<file path="src/rtl/ctrl_time_seq_pkg.sv">
// ctrl_time_seq_pkg: shared widths and state encoding for the time-step sequencer
package ctrl_time_seq_pkg;
  localparam int CNT_W_DEF  = 12;
  localparam int DIV_W_DEF  = 8;
  localparam int STEP_W_DEF = 16;
  typedef enum logic [1:0] {
    S_IDLE = 2'd0,
    S_RUN  = 2'd1,
    S_DONE = 2'd2
  } state_t;
endpackage

</file>
<file path="src/rtl/ctrl_time_prescaler.sv">
// ctrl_time_prescaler: divide-by-(div+1) counter with a registered tick in the last clock of each count
module ctrl_time_prescaler
  import ctrl_time_seq_pkg::*;
#(
  parameter int DIV_W = DIV_W_DEF
) (
  input  logic             clk,
  input  logic             rst,
  input  logic             clr,
  input  logic             en,
  input  logic [DIV_W-1:0] div,
  output logic             tick
);
  logic [DIV_W-1:0] q, nq;
  // en means the coming cycle counts; clr starts that cycle from a fresh count
  always_comb nq = (clr || tick) ? '0 : q + DIV_W'(1);
  always_ff @(posedge clk) begin
    if (rst || !en) begin
      q    <= '0;
      tick <= 1'b0;
    end else begin
      q    <= nq;
      tick <= (nq == div);
    end
  end
endmodule

</file>
<file path="src/rtl/ctrl_time_seq.sv">
// ctrl_time_seq: time-step sequencer emitting per-step start pulses, a position counter and completion
module ctrl_time_seq
  import ctrl_time_seq_pkg::*;
#(
  parameter int CNT_W  = CNT_W_DEF,
  parameter int DIV_W  = DIV_W_DEF,
  parameter int STEP_W = STEP_W_DEF
) (
  input  logic              clk,
  input  logic              rst,
  input  logic              go,
  input  logic              abort,
  input  logic [CNT_W-1:0]  period,
  input  logic [DIV_W-1:0]  div,
  input  logic [STEP_W-1:0] n_steps,
  output logic              sta,
  output logic [CNT_W-1:0]  counter,
  output logic              tick,
  output logic              step_end,
  output logic              busy,
  output logic              done
);
  state_t              state;
  logic [CNT_W-1:0]    period_q;
  logic [DIV_W-1:0]    div_q, div_eff;
  logic [STEP_W-1:0]   n_steps_q, step_cnt, step_nx;
  logic                wrap, fin, run_nx;
  // period 0 wraps at all-ones naturally through the modular subtraction
  always_comb begin
    wrap    = tick && (counter == period_q - CNT_W'(1));
    step_nx = step_cnt + STEP_W'(1);
    fin     = wrap && (n_steps_q != '0) && (step_nx == n_steps_q);
    run_nx  = (state == S_IDLE) ? (go && !abort) :
              (state == S_RUN)  ? (!abort && !fin) : 1'b0;
    div_eff = (state == S_IDLE) ? div : div_q;
  end
  ctrl_time_prescaler #(.DIV_W(DIV_W)) u_pre (
    .clk  (clk),
    .rst  (rst),
    .clr  (state == S_IDLE),
    .en   (run_nx),
    .div  (div_eff),
    .tick (tick)
  );
  always_ff @(posedge clk) begin
    if (rst) begin
      state     <= S_IDLE;
      period_q  <= '0;
      div_q     <= '0;
      n_steps_q <= '0;
      step_cnt  <= '0;
      counter   <= '0;
      sta       <= 1'b0;
      step_end  <= 1'b0;
      busy      <= 1'b0;
      done      <= 1'b0;
    end else begin
      sta      <= 1'b0;
      step_end <= 1'b0;
      done     <= 1'b0;
      case (state)
        S_IDLE: begin
          counter <= '0;
          if (go && !abort) begin
            state     <= S_RUN;
            period_q  <= period;
            div_q     <= div;
            n_steps_q <= n_steps;
            step_cnt  <= '0;
            sta       <= 1'b1;
            busy      <= 1'b1;
          end else begin
            busy <= 1'b0;
          end
        end
        S_RUN: begin
          if (abort) begin
            state    <= S_IDLE;
            counter  <= '0;
            step_cnt <= '0;
            busy     <= 1'b0;
          end else if (fin) begin
            state    <= S_DONE;
            counter  <= '0;
            step_cnt <= step_nx;
            busy     <= 1'b0;
            done     <= 1'b1;
            step_end <= 1'b1;
          end else if (wrap) begin
            counter  <= '0;
            step_cnt <= step_nx;
            sta      <= 1'b1;
            step_end <= 1'b1;
          end else if (tick) begin
            counter <= counter + CNT_W'(1);
          end
        end
        default: begin
          state   <= S_IDLE;
          counter <= '0;
          busy    <= 1'b0;
        end
      endcase
    end
  end
endmodule

</file>
<file path="config.mk">
export PLATFORM = asap7
export DESIGN_NAME = ctrl_time_seq
export DESIGN_NICKNAME = d
export VERILOG_FILES = /design/src/rtl/ctrl_time_seq_pkg.sv /design/src/rtl/ctrl_time_prescaler.sv /design/src/rtl/ctrl_time_seq.sv
export SDC_FILE = /design/constraint.sdc
export NUM_CORES = 1
export LEC_CHECK = 0
export BUFFER_PORTS_ARGS = -buffer_cell BUFx2_ASAP7_75t_R
export CORE_ASPECT_RATIO = 0.6
export CORE_MARGIN = 1.5
export CORE_UTILIZATION = 63
export CORNER = TC
export CTS_CLUSTER_SIZE = 28
export DETAILED_ROUTE_END_ITERATION = 12
export PLACE_DENSITY_LB_ADDON = 0.3
export RECOVER_POWER = 25
export SYNTH_ARGS = -nofsm -noshare
export SYNTH_HDL_FRONTEND = slang
export SYNTH_SLANG_ARGS = --single-unit
</file>
<file path="constraint.sdc">
# times in ps, capacitances in fF
create_clock -name clk -period 770 [get_ports clk]
set_input_delay 231 -clock clk [delete_from_list [all_inputs] [get_ports clk]]
set_output_delay 231 -clock clk [all_outputs]
set_load 5 [all_outputs]
</file>
<file path="asap7_excerpts/config.mk">
# Excerpt of asap7/config.mk
# The design's config.mk overrides what is set with ?=.
export DONT_USE_CELLS          = *x1p*_ASAP7* *xp*_ASAP7*
export DONT_USE_CELLS          += SDF* ICG*
export MIN_ROUTING_LAYER       ?= M2
export MIN_CLK_ROUTING_LAYER   ?= M4
export MAX_ROUTING_LAYER       ?= M7
</file>
<file path="asap7_excerpts/tech.lef">
# Excerpt of asap7/lef/asap7_tech_1x_201209.lef
LAYER M2
  TYPE ROUTING ;
  DIRECTION HORIZONTAL ;
  WIDTH 0.018 ;
  PITCH 0.045 0.036 ;
END M2
LAYER M3
  TYPE ROUTING ;
  DIRECTION VERTICAL ;
  PITCH 0.036 ;
  WIDTH 0.018 ;
END M3
LAYER M4
  TYPE ROUTING ;
  DIRECTION HORIZONTAL ;
  PITCH 0.048 ;
  WIDTH 0.024 ;
END M4
LAYER M5
  TYPE ROUTING ;
  DIRECTION VERTICAL ;
  PITCH 0.048 ;
  WIDTH 0.024 ;
END M5
LAYER M6
  TYPE ROUTING ;
  DIRECTION HORIZONTAL ;
  PITCH 0.064 ;
  WIDTH 0.032 ;
END M6
LAYER M7
  TYPE ROUTING ;
  DIRECTION VERTICAL ;
  PITCH 0.064 ;
  WIDTH 0.032 ;
  TYPE ROUTING ;
  DIRECTION VERTICAL ;
END M7
# Excerpt of asap7/lef/asap7sc7p5t_28_R_1x_220121a.lef
SITE asap7sc7p5t
  CLASS CORE ;
  SIZE 0.054 BY 0.270 ;
END asap7sc7p5t
</file>
<file path="asap7_excerpts/setRC.tcl">
# Excerpt of asap7/setRC.tcl
# Resistance in kohm and capacitance in fF, per um of wire. Final timing uses extracted values instead.
set_layer_rc -layer M2 -resistance 4.62311E-02 -capacitance 1.84542E-01
set_layer_rc -layer M3 -resistance 3.63251E-02 -capacitance 1.53955E-01
set_layer_rc -layer M4 -resistance 2.03083E-02 -capacitance 1.89434E-01
set_layer_rc -layer M5 -resistance 1.93005E-02 -capacitance 1.71593E-01
set_layer_rc -layer M6 -resistance 1.18619E-02 -capacitance 1.76146E-01
set_layer_rc -layer M7 -resistance 1.25311E-02 -capacitance 1.47030E-01
set_wire_rc -signal -resistance 3.23151E-02 -capacitance 1.73323E-01
set_wire_rc -clock -resistance 5.13971E-02 -capacitance 1.44549E-01
</file>
<file path="asap7_excerpts/cells.lib">
/* An excerpt, not the whole library; the values are those that the flow read. Cells: for some kinds
   of gate, the type with the most total area after synthesis of run 1. It also covers part of the
   worst setup path after synthesis of run 1. Some of that path's arcs have their delay table, in
   full. Units and nominal conditions, the same in each file, are given once. Other cells,
   attributes and tables are omitted. */
/* asap7/lib/NLDM/asap7sc7p5t_INVBUF_RVT_TT_nldm_220122.lib.gz */
library (asap7sc7p5t_INVBUF_RVT_TT_nldm_211120) {
  delay_model : table_lookup;
  capacitive_load_unit (1,ff);
  leakage_power_unit : "1pW";
  time_unit : "1ps";
  voltage_unit : "1V";
  input_threshold_pct_fall : 50;
  input_threshold_pct_rise : 50;
  nom_temperature : 25;
  nom_voltage : 0.7;
  output_threshold_pct_fall : 50;
  output_threshold_pct_rise : 50;
  slew_lower_threshold_pct_fall : 10;
  slew_lower_threshold_pct_rise : 10;
  slew_upper_threshold_pct_fall : 90;
  slew_upper_threshold_pct_rise : 90;
  operating_conditions (PVT_0P7V_25C) {
    process : 1;
    temperature : 25;
    voltage : 0.7;
  }
  lu_table_template (delay_template_7x7_x1) {
    variable_1 : input_net_transition;
    variable_2 : total_output_net_capacitance;
  }
  cell (BUFx2_ASAP7_75t_R) {
    area : 0.0729;
    pin (Y) {
      direction : output;
      function : "A";
      timing () {
        related_pin : "A";
        timing_sense : positive_unate;
        timing_type : combinational;
        cell_fall (delay_template_7x7_x1) {
          index_1 ("5, 10, 20, 40, 80, 160, 320");
          index_2 ("1.44, 2.88, 5.76, 11.52, 23.04, 46.08, 92.16");
          values ( \
            "18.469, 21.5177, 26.7805, 36.4587, 55.2937, 92.8053, 167.651", \
            "20.1543, 23.2247, 28.4881, 38.1668, 57.0363, 94.5265, 169.396", \
            "23.8343, 26.8191, 32.0155, 41.7962, 60.6564, 98.2173, 173.081", \
            "30.2713, 33.4216, 38.7057, 48.4234, 67.1997, 104.667, 179.54", \
            "39.1506, 42.5447, 48.1008, 57.9234, 76.8625, 114.324, 189.127", \
            "51.4428, 55.2048, 61.1634, 71.2342, 90.1515, 127.804, 202.553", \
            "67.8243, 72.1925, 78.8022, 89.4095, 108.375, 145.638, 220.33" \
          );
        }
      }
    }
    pin (A) {
      direction : input;
      capacitance : 0.534279;
    }
  }
}
/* asap7/lib/NLDM/asap7sc7p5t_OA_RVT_TT_nldm_211120.lib.gz */
library (asap7sc7p5t_OA_RVT_TT_nldm_211120) {
  cell (OA211x2_ASAP7_75t_R) {
    area : 0.11664;
    leakage_power () {
      value : 158.446;
    }
    pin (Y) {
      direction : output;
      function : "(A1 * B * C) + (A2 * B * C)";
    }
    pin (A1) {
      direction : input;
      capacitance : 0.488092;
    }
    pin (A2) {
      direction : input;
      capacitance : 0.516908;
    }
    pin (B) {
      direction : input;
      capacitance : 0.393812;
    }
    pin (C) {
      direction : input;
      capacitance : 0.404454;
    }
  }
}
/* asap7/lib/NLDM/asap7sc7p5t_SEQ_RVT_TT_nldm_220123.lib */
library (asap7sc7p5t_SEQ_RVT_TT_nldm_220123) {
  cell (DFFHQNx1_ASAP7_75t_R) {
    area : 0.2916;
    leakage_power () {
      value : 229.737;
    }
    pin (QN) {
      direction : output;
      function : "IQN";
    }
    pin (CLK) {
      direction : input;
      capacitance : 0.474736;
    }
    pin (D) {
      direction : input;
      capacitance : 0.558822;
    }
    ff (IQN,IQNN) {
      clocked_on : "CLK";
      next_state : "!D";
    }
  }
}
/* asap7/lib/NLDM/asap7sc7p5t_SIMPLE_RVT_TT_nldm_211120.lib.gz */
library (asap7sc7p5t_SIMPLE_RVT_TT_nldm_211120) {
  lu_table_template (delay_template_7x7_x1) {
    variable_1 : input_net_transition;
    variable_2 : total_output_net_capacitance;
  }
  cell (NAND2x1_ASAP7_75t_R) {
    area : 0.08748;
    leakage_power () {
      value : 91.2355;
    }
    pin (Y) {
      direction : output;
      function : "(!A) + (!B)";
    }
    pin (A) {
      direction : input;
      capacitance : 0.990183;
    }
    pin (B) {
      direction : input;
      capacitance : 0.990331;
    }
  }
  cell (OR2x2_ASAP7_75t_R) {
    area : 0.08748;
    pin (Y) {
      direction : output;
      function : "(A) + (B)";
      timing () {
        related_pin : "B";
        timing_sense : positive_unate;
        timing_type : combinational;
        cell_fall (delay_template_7x7_x1) {
          index_1 ("5, 10, 20, 40, 80, 160, 320");
          index_2 ("1.44, 2.88, 5.76, 11.52, 23.04, 46.08, 92.16");
          values ( \
            "22.7402, 26.1801, 31.8515, 41.8772, 60.9155, 98.477, 173.418", \
            "24.0987, 27.5225, 33.2169, 43.2571, 62.3079, 99.8879, 174.817", \
            "27.3217, 30.7461, 36.4453, 46.491, 65.5452, 103.114, 178.033", \
            "33.2661, 36.7419, 42.4701, 52.54, 71.5134, 109.112, 184.046", \
            "41.655, 45.286, 51.1951, 61.4608, 80.6826, 118.15, 193.069", \
            "53.1033, 57.0376, 63.2255, 73.6393, 92.5639, 130.781, 205.428", \
            "68.0405, 72.4828, 79.3239, 90.0236, 109.318, 146.76, 221.716" \
          );
        }
      }
    }
    pin (A) {
      direction : input;
      capacitance : 0.506717;
    }
    pin (B) {
      direction : input;
      capacitance : 0.520764;
    }
  }
  cell (XNOR2x2_ASAP7_75t_R) {
    area : 0.16038;
    leakage_power () {
      value : 236.537;
    }
    pin (Y) {
      direction : output;
      function : "(A * B) + (!A * !B)";
    }
    pin (A) {
      direction : input;
      capacitance : 0.972655;
    }
    pin (B) {
      direction : input;
      capacitance : 0.940348;
    }
  }
}
</file>
## After elaboration in Yosys (flattened, before gate mapping)

Index checks and enable logic that the tools add are counted.

| word-level totals | value |
|---|---|
| register bits after elaboration | 79 |
| logic and storage cells | 65 |
| output and inout port bits | 17 |
| input bits | 40 |

| cells by class | value |
|---|---|
| multiplexer cells | 23 |
| bitwise gates (word level) | 1 |
| reduce and logical (&&, ||, !) cells | 18 |
| eq/ne operators | 7 |
| add/sub/neg operators | 4 |

Operators with widths:

| operator | number |
|---|---|
| 2-to-1 mux 16 bit | 4 |
| case mux 16 bit (2 select lines) | 1 |
| adder 16 x 1 -> 16 bit, second input constant | 1 |
| equality test 16 bit | 1 |
| 2-to-1 mux 8 bit | 2 |
| nonzero test 16 bit | 1 |
| adder 12 x 1 -> 12 bit, second input constant | 1 |
| equality test 12 bit | 1 |
| subtractor 12 x 1 -> 12 bit, second input constant | 1 |
| 2-to-1 mux 1 bit | 10 |
| adder 8 x 1 -> 8 bit, second input constant | 1 |
| equality test 8 bit | 1 |
| 2-to-1 mux 2 bit | 3 |
| logical AND 1 bit | 5 |
| OR reduction 5 bit | 1 |
| != test 4 bit, second input constant | 1 |
| case mux 1 bit (2 select lines) | 2 |
| case mux 2 bit (2 select lines) | 1 |
| AND reduction 2 bit | 2 |
| zero test 1 bit | 3 |
| != test 3 bit, second input constant | 1 |
| AND reduction 3 bit | 1 |
| OR reduction 3 bit | 1 |
| equality test 2 x 1 -> 1 bit, second input constant | 1 |
| 5 further kinds | 6 |

## Depth between registers and ports, before layout

Gate-level depths: netlist of run 1.

| logic depth | value |
|---|---|
| depth in word-level cells | 11 |
| mapped depth | 11 |
| depth with buffers taken out | 8 |

## Cells and area by module

From an unflattened synthesis of run 1, not the netlist that was laid out.

| unflattened totals | value |
|---|---|
| cell total of the unflattened synthesis | 510 |
| area total of the unflattened synthesis | 66.208 um^2 |

Modules (own cells, without submodules):

| module | area an instance (um^2) | seq. area each (um^2) | cells an instance | times used |
|---|---|---|---|---|
| ctrl_time_seq | 58.524 | 20.412 | 450 | 1 |
| ctrl_time_prescaler | 7.684 | 2.624 | 60 | 1 |

## Worst setup path before layout of run 1

Ideal clock, no wire load.

| timing path | value |
|---|---|
| kind | input-to-reg |
| start | input port abort |
| end | register period_q[1] |
| path buffers | 2 |
| cell stages on the path | 7 |
| setup time | 20.1 ps |
| path slack | 341.9 ps |
| arrival time | 408.0 ps |
| data required time | 749.9 ps |
| cell sequence | INVx1 NAND2x1 OR2x2 BUFx2 BUFx2 NAND2x1 OA211x2 |

| on the way | value |
|---|---|
| word-level cells in the longest chain between the ends | 3 |

Ends and longest elaborated chain:

| item | line | source |
|---|---|---|
| from (decl) | ctrl_time_seq.sv:12 | `input logic abort,` |
| zero test 1 bit | ctrl_time_seq.sv:64 | `if (go && !abort) begin` |
| logical AND 1 bit | ctrl_time_seq.sv:64 |  |
| AND reduction 2 bit (no line) | n/a |  |
| to (signal assigned) | ctrl_time_seq.sv:66 | `period_q <= period;` |
| to (decl) | ctrl_time_seq.sv:24 | `logic [CNT_W-1:0] period_q;` |

No other way between the ends.
A chain may end at the register's enable or synchronous reset.

## Final worst setup path of run 1

| timing path | value |
|---|---|
| start | register step_cnt[1] |
| end | register busy |

| on the way | value |
|---|---|
| word-level cells in the longest chain between the ends | 4 |

Ends and longest elaborated chain:

| item | line | source |
|---|---|---|
| from (decl) | ctrl_time_seq.sv:26 | `logic [STEP_W-1:0] n_steps_q, step_cnt, step_nx;` |
| from (signal assigned) | ctrl_time_seq.sv:85 | `step_cnt <= step_nx;` |
| from (signal assigned) | ctrl_time_seq.sv:91 | `step_cnt <= step_nx;` |
| adder 16 x 1 -> 16 bit | ctrl_time_seq.sv:31 | `step_nx = step_cnt + STEP_W'(1);` |
| equality test 16 bit | ctrl_time_seq.sv:32 | `fin = wrap && (n_steps_q != '0) && (step_nx == n_steps_q);` |
| logical AND 1 bit | ctrl_time_seq.sv:32 |  |
| != test 3 bit (no line) | n/a |  |
| to (signal assigned) | ctrl_time_seq.sv:55 | `busy <= 1'b0;` |
| to (signal assigned) | ctrl_time_seq.sv:71 | `busy <= 1'b1;` |
| to (signal assigned) | ctrl_time_seq.sv:73 | `busy <= 1'b0;` |
| to (decl) | ctrl_time_seq.sv:20 | `output logic busy,` |

No other way between the ends.

## Cells and area after synthesis of run 1, for the excerpt's cell types

Cells by type:

| library cell | number | area (um^2) |
|---|---|---|
| DFFHQNx1 | 79 | 23.036 |
| NAND2x1 | 53 | 4.636 |
| OA211x2 | 39 | 4.549 |
| XNOR2x2 | 24 | 3.849 |
| BUFx2 | 28 | 2.041 |
| OR2x2 | 9 | 0.787 |
| other types (30) | 281 | 26.915 |
| all cells | 513 | 65.814 |

## Cell delays on the worst setup path before layout of run 1

Ideal clock, no wire load.

| launch | value |
|---|---|
| kind | input-to-reg |
| input arrival | 231.0 ps |

Arc by arc:

| library cell | pins | edge in and out | input slew (ps) | load (fF) | arc delay (ps) |
|---|---|---|---|---|---|
| INVx1 | A to Y | fall to rise | 0.0 | 1.54 | 8.5 |
| NAND2x1 | A to Y | rise to fall | 15.2 | 3.45 | 18.1 |
| OR2x2 | B to Y | fall to fall | 24.8 | 2.22 | 30.6 |
| BUFx2 | A to Y | fall to fall | 14.7 | 8.08 | 34.0 |
| BUFx2 | A to Y | fall to fall | 31.2 | 9.90 | 42.8 |
| NAND2x1 | B to Y | fall to rise | 37.4 | 0.39 | 15.1 |
| OA211x2 | B to Y | rise to rise | 19.6 | 0.56 | 27.9 |

| end of the path | value |
|---|---|
| arrival time | 408.0 ps |
| data required time | 749.9 ps |
| path slack | 341.9 ps |

==> qor.json, run 1 <==
{
  "status": {"value": "completed"},
  "drv_slew": {"value": 0},
  "async_reset_ff_frac": {"value": 0},
  "detail_route.wl_per_cell": {"value": 2.15, "unit": "µm"},
  "yosys.cell_count.top_type": {"value": "DFFHQNx1_ASAP7_75t_R"},
  "p_total": {"value": 0.263, "unit": "mW"},
  "fillerInstances": {"value": 501},
  "syn-num-nets": {"value": 553},
  "mappedNetlistArea": {"value": 65.8, "unit": "µm²"},
  "cp-startpoint": {"value": "step_cnt[1]"},
  "cts.root.buffer_cell": {"value": "BUFx4_ASAP7_75t_R"},
  "worstSetupEndpointType": {"value": "flip-flop"},
  "hpwlAfterDp": {"value": 966, "unit": "µm"},
  "critical_path.startpoint_type": {"value": "flip-flop"},
  "chipWidth": {"value": 16.2, "unit": "µm"},
  "final-seq-area": {"value": 23.0, "unit": "µm²"},
  "final.period_utilization": {"value": 0.664},
  "cts_buffers": {"value": 9},
  "initialDrtViolationCount": {"value": 149},
  "drt_drc_violations_left": {"value": 0},
  "die_height": {"value": 10.9, "unit": "µm"},
  "reg2reg_slack": {"value": 259, "unit": "ps"},
  "setup_repair_after_global_routing_missed_its_margin": {"value": "no"},
  "routed_via_density": {"value": 7.93},
  "core.rowCount": {"value": 28},
  "drt_first_pass_iters": {"value": 4},
  "detailed_route_wire_length": {"value": 1.31, "unit": "mm"},
  "intPower": {"value": 0.195, "unit": "mW"},
  "p_clk_frac": {"value": 0.319},
  "skew": {"value": 3.87, "unit": "ps"},
  "regToRegStartpoint": {"value": "step_cnt[1]"},
  "comb_power_share": {"value": 0.179},
  "grt_start_max_net_pins": {"value": 67},
  "crit_path_max_fanout": {"value": 11},
  "synth_area_per_cell": {"value": 0.128, "unit": "µm²"},
  "clock_insertion_delay_at_the_later_pin_of_the_skew_report": {"value": 65, "unit": "ps"},
  "postCtsSetupRepairBufs": {"value": 0},
  "synthDominantAreaCellType": {"value": "DFFHQNx1_ASAP7_75t_R"},
  "cp.arrival": {"value": 571, "unit": "ps"},
  "yosys_most_used_dff": {"value": "DFFHQNx1_ASAP7_75t_R"},
  "io_buffers": {"value": 56},
  "grt_util_all_layers": {"value": 0.0885},
  "crit_type": {"value": "reg -> reg"},
  "gp_congestion": {"value": 0.592},
  "post_cts_resize_count": {"value": 0},
  "initial_utilization": {"value": 0.661},
  "achievable-frequency": {"value": 1960, "unit": "MHz"},
  "number_of_distinct_library_cell_variants_in_the_gate_level_netlist_after_synthesis": {"value": 36},
  "synth.yosys.seq_area_share": {"value": 0.350},
  "yosys-top-cells-count": {"value": "79 x DFFHQNx1_ASAP7_75t_R, 53 x NAND2x1_ASAP7_75t_R, 51 x INVx1_ASAP7_75t_R"},
  "nets": {"value": 589},
  "fin_cells": {"value": 609},
  "hold_viol_final": {"value": 0},
  "crit_required": {"value": 829, "unit": "ps"},
  "slew_headroom": {"value": 0.0863},
  "worst_setup_hold_path_clk_slew": {"value": 24, "unit": "ps"},
  "reg2regPathDepth": {"value": 8},
  "core-area": {"value": 99.6, "unit": "µm²"},
  "critical_path.endpoint": {"value": "busy"},
  "multi_input_area": {"value": 38.0, "unit": "µm²"},
  "grt_pass1_wl": {"value": 2.06, "unit": "mm"},
  "finalSetupTns": {"value": 0, "unit": "ps"},
  "power.density": {"value": 3710, "unit": "nW/µm²"},
  "diodes": {"value": 0},
  "critical_path.reg2reg.endpoint": {"value": "busy"},
  "cap_violations": {"value": 0},
  "final_layout_size_suffix_gt1_frac": {"value": 0.365},
  "pwr-share-seq": {"value": 0.502},
  "place_inst": {"value": 594},
  "utilization": {"value": 0.712},
  "areaGrowthSynthToFinish": {"value": 7.75, "unit": "%"},
  "clkSinkCount": {"value": 79},
  "post-route-min-period": {"value": 511, "unit": "ps"},
  "post-synth-top-area-fraction": {"value": 0.350},
  "hp-class": {"value": "reg -> reg"},
  "setup_violation_total_in_the_final_timing_report": {"value": 0},
  "synth_area_leaders": {"value": "DFFHQNx1_ASAP7_75t_R 35%, NAND2x1_ASAP7_75t_R 7.0%, OA211x2_ASAP7_75t_R 6.9%"},
  "clock_tree_buf_depth": {"value": 2},
  "slew_at_the_pin_with_the_worst_max_slew_slack": {"value": 292, "unit": "ps"},
  "detailroute.via_count": {"value": 4827},
  "leakagePower": {"value": 62.4, "unit": "nW"},
  "design.portCount": {"value": 57},
  "synth_seq_cells": {"value": 79},
  "holdBufCountCts": {"value": 0},
  "power.ir.vdd_worst": {"value": 1.10, "unit": "mV"},
  "number_of_instances_in_the_synthesized_netlist": {"value": 513},
  "worstHoldStart": {"value": "state[1]"},
  "grt_overflow_total": {"value": 0},
  "hold-worst-slack": {"value": 64.3, "unit": "ps"},
  "floorplan.die_area": {"value": 177, "unit": "µm²"},
  "p_sw_frac": {"value": 0.258},
  "ctsHtreeMaxLevel": {"value": 3},
  "yosysWarningCount": {"value": 1},
  "cts_tree": {"value": "built"},
  "p_sw": {"value": 0.0678, "unit": "mW"},
  "ant_nets": {"value": 0},
  "grt_pass1_vias": {"value": 4153}
}
-- metrics by stage --
step	setup slack (ps)	area, µm²
after floorplan	342	65.8
after global placement	275	69.2
after detailed placement	271	69.2
after CTS	266	71.0
after global routing	247	70.9
final	259	70.9
-- flip-flops by register name, indices dropped and copies added (netlist names) --
signal	flops
u_pre.tick	1
busy	1
step_end	1
div_q	8
period_q	12
counter	12
n_steps_q	16
state	2
step_cnt	16
done	1
sta	1
u_pre.q	8
-- worst min path at each step --
stage           to  cells past startpoint
4_1_cts        sta                      1
6_report       sta                      1
3_5_place_dp   sta                      1
5_1_grt        sta                      1
2_1_floorplan  sta                      1
3_3_place_gp   sta                      1
-- worst max-delay path, cell delays in order (launching register included) --
cell and delay [ps]:
DFFHQNx1_ASAP7_75t_R 85, OR5x1_ASAP7_75t_R 80, OR4x2_ASAP7_75t_R 63, OR2x2_ASAP7_75t_R 34
AO32x1_ASAP7_75t_R 33, OR4x1_ASAP7_75t_R 38, OR5x1_ASAP7_75t_R 62, AO21x1_ASAP7_75t_R 53
OA211x2_ASAP7_75t_R 53
-- cells by family after synthesis --
group | synth area share
xor gates and xnor gates | 0.120
DFF | 0.350
buffers and inverters | 0.0733
and+or+nand+nor | 0.276
AOI/OAI and AO/OA | 0.181
-- metal layers --
metal,global-route usage,wire length (µm)
M2,0.229,542
M3,0.145,557
M7,0,0
M5,0.0239,34
M6,0,0
M4,0.0375,172
-- final cells by class --
cell class	count	area share
well taps	56	0.0230
repair buffers	58	0.0596
multi-input cells	350	0.535
inverters	51	0.0315
flip-flops and latches	79	0.325
clock buffers	14	0.0249
clock inverters	1	0.00103
-- power groups by stage --
stage | sequential [mW] | clock (mW) | combinational, mW
after floorplan | 0.136 | 0 | 0.0414
after global placement | 0.137 | 0 | 0.0460
after detailed placement | 0.137 | 0 | 0.0465
after CTS | 0.132 | 0.0840 | 0.0466
after global routing | 0.132 | 0.0876 | 0.0488
final | 0.132 | 0.0839 | 0.0471
-- placed cells by master (no fill, tap or decap) --
master	netlist	routed
OA211x2_ASAP7_75t_R	39	39
XOR2x2_ASAP7_75t_R	24	24
AND2x2_ASAP7_75t_R	10	10
NAND3x1_ASAP7_75t_R	2	2
AOI21x1_ASAP7_75t_R	6	6
AO21x1_ASAP7_75t_R	23	23
BUFx10_ASAP7_75t_R	0	3
OAI21x1_ASAP7_75t_R	8	8
DFFHQNx1_ASAP7_75t_R	79	79
AOI221x1_ASAP7_75t_R	1	1
AND2x4_ASAP7_75t_R	1	1
XNOR2x2_ASAP7_75t_R	24	24
AO31x2_ASAP7_75t_R	1	1
OA21x2_ASAP7_75t_R	9	9
OR5x1_ASAP7_75t_R	6	6
OAI22x1_ASAP7_75t_R	1	1
OR2x2_ASAP7_75t_R	9	9
AOI211x1_ASAP7_75t_R	1	1
INVx1_ASAP7_75t_R	51	51
AND5x1_ASAP7_75t_R	4	4
BUFx4f_ASAP7_75t_R	0	2
OA22x2_ASAP7_75t_R	1	1
NAND2x1_ASAP7_75t_R	53	53
OR3x1_ASAP7_75t_R	26	26
AND3x2_ASAP7_75t_R	8	8
INVx3_ASAP7_75t_R	0	1
AO32x1_ASAP7_75t_R	12	12
AO221x1_ASAP7_75t_R	2	2
XNOR2x1_ASAP7_75t_R	1	1
OA31x2_ASAP7_75t_R	1	1
AND4x1_ASAP7_75t_R	12	12
BUFx2_ASAP7_75t_R	28	58
NOR2x1_ASAP7_75t_R	17	17
AND4x2_ASAP7_75t_R	1	1
AND3x1_ASAP7_75t_R	35	35
BUFx4_ASAP7_75t_R	0	9
OR4x2_ASAP7_75t_R	1	1
OR4x1_ASAP7_75t_R	11	11
No activity file was read; power rests on OpenSTA's default activity.
==> inputs of run 2 (changes only) <==
CORE_UTILIZATION = 59   (was 63)
clock period = 488 ps   (was 770 ps; I/O delays follow)
==> run 2 against run 1 <==
  * Final cell count up 2.3%
  * Clock power up 74%
  * Combinational power up 63%
  * Worst setup slack worse by 230 ps
  * Sequential share of layout area down 0.67 points
==> qor.json, run 2 (synthesized netlist as in run 1, its figures left out) <==
{
  "status": {"value": "completed"},
  "skew": {"value": 4.83, "unit": "ps", "change": "+0.958 ps"},
  "detailed_route_wire_length": {"value": 1.32, "unit": "mm", "change": "+0.69%"},
  "cts_buffers": {"value": 9, "change": "unchanged"},
  "cts.root.buffer_cell": {"value": "BUFx4_ASAP7_75t_R"},
  "ant_nets": {"value": 0, "change": "unchanged"},
  "crit_path_frequent_cell": {"value": "OR5x1_ASAP7_75t_R"},
  "detail_route.wl_per_cell": {"value": 2.11, "unit": "µm", "change": "-1.6%"},
  "grt_pass1_vias": {"value": 4311, "change": "+3.8%"},
  "setup_violation_total_in_the_final_timing_report": {"value": 0, "change": "unchanged"},
  "design.portCount": {"value": 57, "change": "unchanged"},
  "power.density": {"value": 5950, "unit": "nW/µm²", "change": "+60%"},
  "chipWidth": {"value": 16.6, "unit": "µm", "change": "+2.7%"},
  "clkSinkCount": {"value": 79, "change": "unchanged"},
  "postLayoutSetupSlackWorst": {"value": 25.1, "unit": "ps", "change": "-233 ps"},
  "grt_overflow_total": {"value": 0, "change": "unchanged"},
  "setup_repair_after_global_routing_missed_its_margin": {"value": "no"},
  "m4RoutedLength": {"value": 175, "unit": "µm", "change": "+1.7%"},
  "gp_congestion": {"value": 0.586, "change": "-1.0%"},
  "worst_setup_hold_path_clk_slew": {"value": 25, "unit": "ps", "change": "about the same"},
  "layout_commonest_cell": {"value": "DFFHQNx1_ASAP7_75t_R"},
  "core-area": {"value": 107, "unit": "µm²", "change": "+7.0%"},
  "crit_path_max_incr_delay": {"value": 77, "unit": "ps", "change": "-8 ps"},
  "crit_slowest_cell": {"value": "OR5x1_ASAP7_75t_R"},
  "detailroute.via_count": {"value": 4813, "change": "-0.29%"},
  "regToRegStartpoint": {"value": "step_cnt[3]"},
  "finalSetupTns": {"value": 0, "unit": "ps", "change": "unchanged"},
  "routed_via_density": {"value": 7.73, "change": "-2.5%"},
  "drt_drc_violations_left": {"value": 0, "change": "unchanged"},
  "grt_util_all_layers": {"value": 0.0862, "change": "-0.00234"},
  "cp.arrival": {"value": 524, "unit": "ps", "change": "-47 ps"},
  "areaGrowthSynthToFinish": {"value": 10.0, "unit": "%"},
  "final.period_utilization": {"value": 0.949, "change": "+0.284"},
  "cp-startpoint": {"value": "step_cnt[3]"},
  "core.rowCount": {"value": 29, "change": "+3.6%"},
  "crit_type": {"value": "reg -> reg"},
  "hold-worst-slack": {"value": 60.8, "unit": "ps", "change": "-3.48 ps"},
  "post_cts_resize_count": {"value": 0, "change": "unchanged"},
  "utilization": {"value": 0.680, "change": "-0.0324"},
  "routedLengthm2": {"value": 539, "unit": "µm", "change": "-0.55%"},
  "final_layout_size_suffix_gt1_frac": {"value": 0.381, "change": "+0.0153"},
  "place_ws": {"value": 36.3, "unit": "ps", "change": "-235 ps"},
  "critical_path.startpoint_type": {"value": "flip-flop"},
  "route.m3.wl": {"value": 560, "unit": "µm", "change": "+0.54%"},
  "clock_tree_buf_depth": {"value": 2, "change": "unchanged"},
  "slew_headroom": {"value": 0.644, "change": "+0.557"},
  "io_buffers": {"value": 56, "change": "unchanged"},
  "worstSetupEndpointType": {"value": "flip-flop"},
  "grt_pass1_wl": {"value": 2.10, "unit": "mm", "change": "+1.9%"},
  "cap_violations": {"value": 0, "change": "unchanged"},
  "hp-class": {"value": "reg -> reg"},
  "crit_path_max_fanout": {"value": 10, "change": "-1"},
  "ctsHtreeMaxLevel": {"value": 3, "change": "unchanged"},
  "postCtsSetupRepairBufs": {"value": 0, "change": "unchanged"},
  "worstHoldStart": {"value": "state[1]"},
  "fillerInstances": {"value": 547, "change": "+9.2%"},
  "floorplan.die_area": {"value": 186, "unit": "µm²", "change": "+5.2%"},
  "post-route-min-period": {"value": 463, "unit": "ps", "change": "-48.6 ps"},
  "final_cell_area": {"value": 72.4, "unit": "µm²", "change": "+2.1%"},
  "power.ir.vdd_worst": {"value": 1.86, "unit": "mV", "change": "+69%"},
  "diodes": {"value": 0, "change": "unchanged"},
  "initialDrtViolationCount": {"value": 163, "change": "+9.4%"},
  "slew_at_the_pin_with_the_worst_max_slew_slack": {"value": 114, "unit": "ps", "change": "-178 ps"},
  "hpwlAfterDp": {"value": 975, "unit": "µm", "change": "+0.87%"},
  "clock_insertion_delay_at_the_later_pin_of_the_skew_report": {"value": 65, "unit": "ps", "change": "about the same"},
  "most_frequent_cells_in_the_layout": {"value": "79 x DFFHQNx1_ASAP7_75t_R, 57 x BUFx2_ASAP7_75t_R, 53 x NAND2x1_ASAP7_75t_R, 50 x INVx1_ASAP7_75t_R, 39 x OA211x2_ASAP7_75t_R"},
  "grt_start_max_net_pins": {"value": 47, "change": "-30%"},
  "initial_utilization": {"value": 0.618, "change": "-0.0430"},
  "drt_first_pass_iters": {"value": 4, "change": "unchanged"},
  "path_cells": {"value": "OR5x1 > OR4x2 > OR2x2 > AO32x1 > OR4x1 > OR5x1 > AO21x1 > BUFx3 > AND3x2"},
  "nets": {"value": 600, "change": "+1.9%"},
  "achievable-frequency": {"value": 2160, "unit": "MHz", "change": "+10%"},
  "die_height": {"value": 11.2, "unit": "µm", "change": "+2.4%"},
  "post_detailed_placement_cell_area": {"value": 70.3, "unit": "µm²", "change": "+1.7%"},
  "leakagePower": {"value": 65.0, "unit": "nW", "change": "+4.3%"},
  "hold_viol_final": {"value": 0, "change": "unchanged"},
  "cts_tree": {"value": "built"},
  "crit_required": {"value": 549, "unit": "ps", "change": "-281 ps"},
  "holdBufCountCts": {"value": 0, "change": "unchanged"},
  "reg_top3": {"value": "n_steps_q (16), step_cnt (16)"},
  "drv_slew": {"value": 0, "change": "unchanged"}
}
run 2: worst max-delay path: cells and delay by family, from the launching register on:
kind | cells | cell delay, ps
AND/OR/NAND/NOR | 6 | 298
flip-flops | 1 | 70
AO/OA/AOI/OAI | 2 | 62
buffers and inverters | 1 | 27
run 2: area by class of cell:
cell class / count / area [µm²] / area share
Clock buffer: 13 / 1.88 / 0.0260
Clock inverter: 3 / 0.219 / 0.00302
Inverter: 51 / 2.25 / 0.0310
Multi-Input combinational cell: 350 / 38.0 / 0.524
Sequential cell: 79 / 23.0 / 0.318
Tap cell: 58 / 1.69 / 0.0234
Timing Repair Buffer: 69 / 5.38 / 0.0743
run 2: layer usage:
metal  global-route usage  up-vias  part of all wire
M7                      0        -                 0
M6                      0        0                 0
M5                 0.0235        0             0.031
M4                 0.0290       39              0.13
M3                  0.145      324              0.43
M2                  0.223     2568              0.41
M1                      -     1882                 -
run 2: stage by stage:
step | instances | power, mW
after global routing | 623 | 0.442
final | 623 | 0.431
after CTS | 623 | 0.432
after floorplan | 513 | 0.279
after global placement | 607 | 0.291
after detailed placement | 607 | 0.292
run 2: final timing paths:
| kind | to | slack (ps) | cells past startpoint |
|---|---|---|---|
| setup / recovery | u_pre.q[3] | 25 | 9 |
| hold / removal | sta | 61 | 1 |
| setup reg to reg | u_pre.q[3] | 25 | 9 |
| hold reg to reg | sta | 61 | 1 |
run 2: where the power goes:
part	switching (mW)	leakage, nW	internal (mW)
sequential	0.00811	17.5	0.199
clock	0.0695	2.77	0.0768
combinational	0.0340	44.8	0.0426
